## config.mk

```make
export PLATFORM = ihp-sg13g2
export DESIGN_NAME = serial_alu_seq
export DESIGN_NICKNAME = d
export VERILOG_FILES = /design/src/rtl/alu_pkg.sv /design/src/rtl/alu_bit_slice.sv /design/src/rtl/serial_alu_seq.sv
export SDC_FILE = /design/constraint.sdc
export NUM_CORES = 1
export LEC_CHECK = 0
export BUFFER_PORTS_ARGS = -buffer_cell sg13g2_buf_1
export CAP_MARGIN = 20
export CORE_UTILIZATION = 51
export CTS_CLUSTER_DIAMETER = 60
export CTS_CLUSTER_SIZE = 4
export DETAILED_ROUTE_END_ITERATION = 6
export PLACE_DENSITY = 0.85
export RECOVER_POWER = 25
export SLEW_MARGIN = 20
export SYNTH_ARGS = -nofsm -noshare
export SYNTH_HDL_FRONTEND = slang
export SYNTH_SLANG_ARGS = --single-unit
```

## constraint.sdc

```tcl
create_clock -name clk -period 1 [get_ports clk]
set_input_delay 0.1 -clock clk [delete_from_list [all_inputs] [get_ports clk]]
set_output_delay 0.1 -clock clk [all_outputs]
set_load 0.01 [all_outputs]
```

## src/rtl/alu_pkg.sv

```systemverilog
// Shared op-code constants, FSM state encoding and op legality helper
// for the bit-serial ALU.
package alu_pkg;
  localparam logic [3:0] OP_AND = 4'b0000;
  localparam logic [3:0] OP_OR  = 4'b0001;
  localparam logic [3:0] OP_ADD = 4'b0010;
  localparam logic [3:0] OP_SUB = 4'b0110;
  localparam logic [3:0] OP_NOR = 4'b1100;

  typedef enum logic [1:0] {
    IDLE = 2'd0,
    RUN  = 2'd1,
    DONE = 2'd2
  } state_t;

  function automatic logic op_is_legal(input logic [3:0] o);
    return (o == OP_AND) || (o == OP_OR) || (o == OP_ADD) ||
           (o == OP_SUB) || (o == OP_NOR);
  endfunction

  function automatic logic op_is_arith(input logic [3:0] o);
    return (o == OP_ADD) || (o == OP_SUB);
  endfunction
endpackage

```

## src/rtl/alu_bit_slice.sv

```systemverilog
// Combinational 1-bit ALU slice: AND / OR / full-add on optionally inverted
// inputs; Operation 11 yields 0. Carryout is always the full-adder carry.
module alu_bit_slice (
  input  logic       A,
  input  logic       B,
  input  logic       Ainvert,
  input  logic       Binvert,
  input  logic       CarryIn,
  input  logic [1:0] Operation,
  output logic       Result,
  output logic       Carryout
);
  logic a_i, b_i;

  assign a_i      = A ^ Ainvert;
  assign b_i      = B ^ Binvert;
  assign Carryout = (a_i & b_i) | (a_i & CarryIn) | (b_i & CarryIn);

  always_comb begin
    Result = 1'b0;
    case (Operation)
      2'b00:   Result = a_i & b_i;
      2'b01:   Result = a_i | b_i;
      2'b10:   Result = a_i ^ b_i ^ CarryIn;
      default: Result = 1'b0;
    endcase
  end
endmodule

```

## src/rtl/serial_alu_seq.sv

```systemverilog
// Bit-serial ALU: shifts operands LSB first through one alu_bit_slice,
// publishing flags and result in DONE, WIDTH+1 edges after the accepting edge.
module serial_alu_seq
  import alu_pkg::*;
#(
  parameter int WIDTH = 8
) (
  input  logic             clk,
  input  logic             rst_n,
  input  logic             start,
  input  logic [WIDTH-1:0] a,
  input  logic [WIDTH-1:0] b,
  input  logic [3:0]       op,
  output logic             busy,
  output logic             done,
  output logic [WIDTH-1:0] result,
  output logic             carry_out,
  output logic             zero,
  output logic             overflow,
  output logic             op_err
);
  localparam int CW = $clog2(WIDTH + 1);
  localparam logic [CW-1:0] CNT_LAST_BIT = CW'(WIDTH - 1);
  localparam logic [CW-1:0] CNT_PUBLISH  = CW'(WIDTH);

  state_t         state;
  logic [WIDTH-1:0] sh_a, sh_b, sh_r;
  logic [3:0]     op_q;
  logic [CW-1:0]  cnt;
  logic           carry_q;
  logic           cin_msb;
  logic           slice_res, slice_cout;
  logic           legal, arith;

  alu_bit_slice u_slice (
    .A        (sh_a[0]),
    .B        (sh_b[0]),
    .Ainvert  (op_q[3]),
    .Binvert  (op_q[2]),
    .CarryIn  (carry_q),
    .Operation(op_q[1:0]),
    .Result   (slice_res),
    .Carryout (slice_cout)
  );

  assign legal = op_is_legal(op_q);
  assign arith = op_is_arith(op_q);

  always_ff @(posedge clk or negedge rst_n) begin
    if (!rst_n) begin
      state     <= IDLE;
      sh_a      <= '0;
      sh_b      <= '0;
      sh_r      <= '0;
      op_q      <= '0;
      cnt       <= '0;
      carry_q   <= 1'b0;
      cin_msb   <= 1'b0;
      busy      <= 1'b0;
      done      <= 1'b0;
      result    <= '0;
      carry_out <= 1'b0;
      zero      <= 1'b0;
      overflow  <= 1'b0;
      op_err    <= 1'b0;
    end else begin
      case (state)
        IDLE, DONE: begin
          done <= 1'b0;
          if (start) begin
            sh_a    <= a;
            sh_b    <= b;
            sh_r    <= '0;
            op_q    <= op;
            cnt     <= '0;
            carry_q <= op[2];
            cin_msb <= 1'b0;
            busy    <= 1'b1;
            state   <= RUN;
          end else begin
            state <= IDLE;
          end
        end
        RUN: begin
          if (cnt == CNT_PUBLISH) begin
            // An illegal op still runs the full sequence but publishes clean flags.
            result    <= legal ? sh_r : '0;
            zero      <= legal ? (sh_r == '0) : 1'b1;
            carry_out <= legal ? carry_q : 1'b0;
            overflow  <= (legal && arith) ? (cin_msb ^ carry_q) : 1'b0;
            op_err    <= ~legal;
            busy      <= 1'b0;
            done      <= 1'b1;
            state     <= DONE;
          end else begin
            sh_a    <= sh_a >> 1;
            sh_b    <= sh_b >> 1;
            sh_r    <= {slice_res, sh_r[WIDTH-1:1]};
            carry_q <= slice_cout;
            if (cnt == CNT_LAST_BIT) cin_msb <= carry_q;
            cnt <= cnt + CW'(1);
          end
        end
        default: state <= IDLE;
      endcase
    end
  end
endmodule
```

==> results of run 1 <==
-- cells by family after synthesis --
| kind of cell | Yosys count | share of synthesized area (%) |
|---|---|---|
| simple gates | 67 | 13.4 |
| flops | 50 | 58.7 |
| compound gates | 36 | 8.35 |
| mux | 32 | 13.9 |
| buf+inv | 21 | 3.87 |
| xor+xnor | 5 | 1.74 |
-- cells in the mapped netlist (all sizes together) --
cell	instances
a21o	3
a21oi	5
a22oi	3
and2	3
buf	8
dfrbpq	50
inv	13
mux2	32
nand2	35
nand2b	6
nand3	3
nand3b	2
nand4	1
nor2	9
nor2b	3
nor3	2
nor4	3
o21ai	25
xnor2	4
xor2	1
-- registers in the layout, summed over array words and instances (netlist names), 2 cells and up --
| register | flops |
|---|---|
| cnt | 4 |
| sh_a | 8 |
| op_q | 4 |
| state | 2 |
| result | 8 |
| sh_b | 8 |
| sh_r | 8 |
-- cell type report --
class,instances,area [sq um]
Clock buffer,9,131
Clock inverter,6,32.7
Fill cell,364,2840
Inverter,13,81.6
Multi-Input combinational cell,140,1600
Sequential cell,50,2450
Timing Repair Buffer,76,671
-- stage by stage --
step           TNS [ns]  utilization [%]  std cells  hold slack (ns)  worst slack [ns]
2_1_floorplan         0                -        211            0.196            0.0225
3_3_place_gp          0             60.2        272            0.258            0.0287
3_5_place_dp    -0.0150             60.2        272            0.262           -0.0150
4_1_cts         -0.0252             62.5        288           0.0117           -0.0167
5_1_grt          -0.355             63.7        294          0.00349            -0.100
6_report              0             63.7        294           0.0216           0.00396
-- worst max path at each step --
stage	start	end	cells past startpoint
floorplan	state[1]	sh_a[1]	6
global placement	state[0]	sh_r[0]	7
detailed placement	cnt[3]	result[2]	7
CTS	state[0]	result[2]	7
global route	op_q[3]	sh_r[7]	5
finish	op_q[3]	sh_r[7]	5
-- critical path, delay by kind of cell, from the launching register on --
kind	cells	cell delay (ns)
compound gates	1	0.11
xor+xnor	1	0.20
flops	1	0.21
mux	1	0.13
simple gates	2	0.22
-- power by group through the flow --
stage	clock network (mW)	logic, mW	registers (mW)
floorplan	0	1.72	4.24
global placement	0	2.31	4.25
detailed placement	0	2.40	4.28
CTS	0.803	2.43	4.24
global route	0.896	2.90	4.33
finish	0.786	2.63	4.25
-- per-layer routing --
layer / share of wire (%) / GRT usage [%] / wire, um / vias to the layer above
Metal5: 0 / 0 / 0 / -
Metal4: 1.7 / 0 / 119 / 0
Metal2: 58 / 18.2 / 4040 / 780
Metal1: - / - / - / 915
Metal3: 41 / 8.76 / 2840 / 29
-- timing repair --
item,4_1_cts,5_1_grt
gates resized for setup,2,24
pin swaps,2,10
setup endpoints to repair,9,32
hold endpoints to repair,0,0
setup buffers,1,6
==> impl_metrics.ini, run 1 <==
[power_and_ir_drop]
finalPower_mw = 7.67
ir_drop_mv = 14.0
p_clk_share_pct = 10.2
p_int_mw = 5.67
power_frac_comb_pct = 34.3
power_leakage_nw = 212
power_density_nw_per_um2 = 1540
seqPwrFrac_pct = 55.4
switching_share_pct = 26.0
netSwitchingPower_mw = 2.00

[synth]
ys_warn_count = 1
syn_area_sq_um = 4170
synth_sequential_area_ratio_pct = 58.7
syn_nets = 234
synth_cell_types = 29
yosys.area.top_type = dfrbpq_1
syn_area_per_cell_sq_um = 19.8
synth_top_area_share_pct = 58.7
ys_seq_elements = 50
synth_cells = 211
synthTopCellsByArea = dfrbpq_1 59%, mux2_1 14%, nand2_1 5.9%, o21ai_1 5.4%, inv_1 1.6%

[timing]
drv_fanout = 0
hold_viol_final = 0
fin_worst_skew_ns = 0.00435
fin_crit_ns = 0.996
relSlewSlack_pct = 90.9
grt_setup_unrepaired = yes
maxSlewViolCount = 0
period_share_pct = 99.6
fmax_ghz = 1.00
worst_pin_slew_ns = 0.229
setup_violations = 0

[setup_path]
critPathLaunchType = flip-flop
crit_fanout = 5
path_class = reg -> reg
rr_endpoint = sh_r[7]
slowest_stage = dfrbpq_2
path_cells = xnor2_1 > nor2_2 > o21ai_1 > nand3b_1 > mux2_1
arrival_ns = 1.12
regToRegStartpoint = op_q[3]
critPathCaptureType = flip-flop
critPathMaxStageDelay_ns = 0.21
ff2ff_setup_slack_ns = 0.004
ff2ff_path_depth = 5
required_ns = 1.12

[drt]
antenna_left = 0
drc = 0
drt-pass1-iter-count = 4
viasPerCell = 5.86
wl_mm = 7.00
drt-initial-drc-count = 78
vias = 1724
wl_per_cell_um = 23.8

[finish]
mostFrequentLayoutCell = buf_1
fin_area_sq_um = 4970
drive_above_1_share_pct = 16.0
area_growth_pct = 19.1
n_antenna_cell = 0
nNetsFinal = 313
final_cell_mix = 55 x buf_1, 47 x dfrbpq_1, 33 x nand2_1

[clock_tree]
htreeDepth = 3
clk_latency_ns = 0.23
clock-sinks = 50
cts_made_buffers = 9
cts_tree = done
path_clk_slew_ns = 0.05
clock_tree.root_cell = buf_4
postCtsHoldBufs = 0
clock_path_buffers = 2

[floorplan]
io_pins = 37
rows = 23
nWellTaps = 0
core_sq_um = 7800
die_area_sq_um = 15700
die_h_um = 125
initial_core_util_pct = 53.5
die_w_um = 125

[hold_path]
min_delay_worst_endpoint = sh_a[7]
hp-start = a[7]
hold-path-cell-count = 3
hold_class = in -> reg

[placed_design]
portBuffers = 36
place_area_sq_um = 4700
gp_congestion = 0.466
hpwl_mm = 5.28

[global_routing]
grt_pass1_vias = 1772
grt_use_total_pct = 6.43
grt_max_degree = 9
overflow = 0
grt_pass1_wl_mm = 11.1
antenna_found_initial = 0

[run]
max_cap_violations = 0

[outcome]
status = completed
Note: power is estimated with default switching activity, not from simulation.
==> run 2: changes to the inputs <==
--- a/config.mk
+++ b/config.mk
@@ -7,12 +7,14 @@
 export LEC_CHECK = 0
 export BUFFER_PORTS_ARGS = -buffer_cell sg13g2_buf_1
 export CAP_MARGIN = 20
+export CORE_ASPECT_RATIO = 1.2
 export CORE_UTILIZATION = 51
 export CTS_CLUSTER_DIAMETER = 60
 export CTS_CLUSTER_SIZE = 4
 export DETAILED_ROUTE_END_ITERATION = 6
 export PLACE_DENSITY = 0.85
 export RECOVER_POWER = 25
+export SETUP_SLACK_MARGIN = 0.15
 export SLEW_MARGIN = 20
 export SYNTH_ARGS = -nofsm -noshare
 export SYNTH_HDL_FRONTEND = slang
==> run 2 against run 1 <==
The run now ends with setup timing unresolved. Clock-buffer cell count is 1 higher. Via count up 10%. Sequential share of layout area shrank 3.3 points. Combinational power increased by 28%. Register-to-register slack about the same.
==> impl_metrics.ini, run 2 (synthesized netlist as in run 1, its figures left out) <==
[outcome]
status = finished with violations
violations = setup timing

[floorplan]
initial_core_util_pct = 53.8
die_w_um = 118
die_h_um = 134
nWellTaps = 0
die_area_sq_um = 15800
rows = 25
core_sq_um = 7760
io_pins = 37

[clock_tree]
cts_tree = done
clk_latency_ns = 0.24
clock-sinks = 50
path_clk_slew_ns = 0.05
cts_made_buffers = 9
clock_tree.root_cell = buf_4
clock_path_buffers = 2
htreeDepth = 3

[drt]
viasPerCell = 6.20
vias = 1897
drt-pass1-iter-count = 4
wl_mm = 8.44
drc = 0
wl_per_cell_um = 27.6
drt-initial-drc-count = 125
antenna_left = 0

[setup_path]
path_class = reg -> reg
arrival_ns = 1.12
slowest_stage = dfrbpq_2
critPathCaptureType = flip-flop
critPathLaunchType = flip-flop
critPathMaxStageDelay_ns = 0.21
path_cells = buf_1 > nor3_1 > nor2_2 > buf_1 > buf_2 > buf_2 > nor2_2 > a22oi_1
required_ns = 1.11
crit_fanout = 4

[timing]
whs_ns = 0.0280
maxSlewViolCount = 0
drv_fanout = 0
period_share_pct = 101
finalWorstSetupSlack_ns = -0.00679
grt_setup_unrepaired = yes
relSlewSlack_pct = 90.2
worst_pin_slew_ns = 0.245
setup_violations = 1
hold_viol_final = 0
fmax_ghz = 0.993
fin_crit_ns = 1.01
tns_ns = -0.00679
fin_worst_skew_ns = 0.00816

[global_routing]
grt_use_total_pct = 7.11
antenna_found_initial = 0
overflow = 0
grt_max_degree = 9
grt_pass1_wl_mm = 12.3
grt_pass1_vias = 1874

[power_and_ir_drop]
ir_drop_mv = 12.5
power_density_nw_per_um2 = 1600
power_frac_comb_pct = 39.4
p_clk_share_pct = 9.5
power_leakage_nw = 195
p_int_mw = 6.23
netSwitchingPower_mw = 2.30
switching_share_pct = 26.9
seqPwrFrac_pct = 51.0

[finish]
area_growth_pct = 28.0
n_antenna_cell = 0
final_cell_mix = 60 x buf_1, 42 x dfrbpq_1, 32 x mux2_1
mostFrequentLayoutCell = buf_1
nNetsFinal = 324
drive_above_1_share_pct = 23.9

[placed_design]
portBuffers = 36
gp_congestion = 0.447
hpwl_mm = 5.49

[run]
max_cap_violations = 0

[hold_path]
hold_class = in -> reg
run 2: power by group through the flow:
stage               clock network [mW]  registers, mW  logic [mW]
finish                           0.811           4.35        3.36
global route                     0.905           4.40        3.62
CTS                              0.809           4.31        2.77
detailed placement                   0           4.35        2.38
global placement                     0           4.31        2.31
floorplan                            0           4.25        1.81
run 2: worst max-delay path: cells and delay by family (launching register included):
| family | cells | cell delay [ns] |
|---|---|---|
| DFF | 1 | 0.21 |
| and+or+nand+nor | 3 | 0.29 |
| buffers and inverters | 4 | 0.32 |
| AOI/OAI and AO/OA | 1 | 0.07 |
run 2: repair_timing:
item | CTS | global route
pin swaps | 10 | 18
resized for setup | 22 | 36
endpoints found under the setup margin | 41 | 46
setup buffers | 19 | 6
hold buffers | 0 | 0
run 2: metrics by stage:
step,setup WS [ns],util (%),power [mW],instance area (sq um),cells
floorplan,0.0331,-,6.06,4250,211
global placement,0.0228,60.1,6.61,4660,265
detailed placement,-0.0125,60.1,6.73,4660,265
CTS,0.0154,65.6,7.89,5090,300
global route,-0.0815,68.8,8.93,5340,306
finish,-0.00679,68.8,8.53,5340,306
run 2: final timing paths:
check	startpoint	endpoint	slack [ns]	cells past startpoint
setup / recovery	op_q[2]	zero	-0.007	8
hold / removal	a[7]	sh_a[7]	0.03	3
setup reg to reg	op_q[2]	zero	-0.007	8
hold reg to reg	result[3]	result[3]	0.29	2
max in group asynchronous	rst_n	result[5]	0.35	3
min in group asynchronous	rst_n	sh_a[5]	0.13	1
run 2: layout make-up:
| type | instances | area (sq um) |
|---|---|---|
| clock inverter | 6 | 32.7 |
| fill | 326 | 2420 |
| multi-input combinational | 140 | 1650 |
| timing repair buffer | 87 | 976 |
| inverter | 13 | 78.0 |
| sequential | 50 | 2460 |
| clock buffer | 10 | 138 |
run 2: routing by layer:
metal	GRT usage, %	wire length (um)
Metal4	0.0613	599
Metal5	0	0
Metal3	9.05	3110
Metal2	21.0	4730
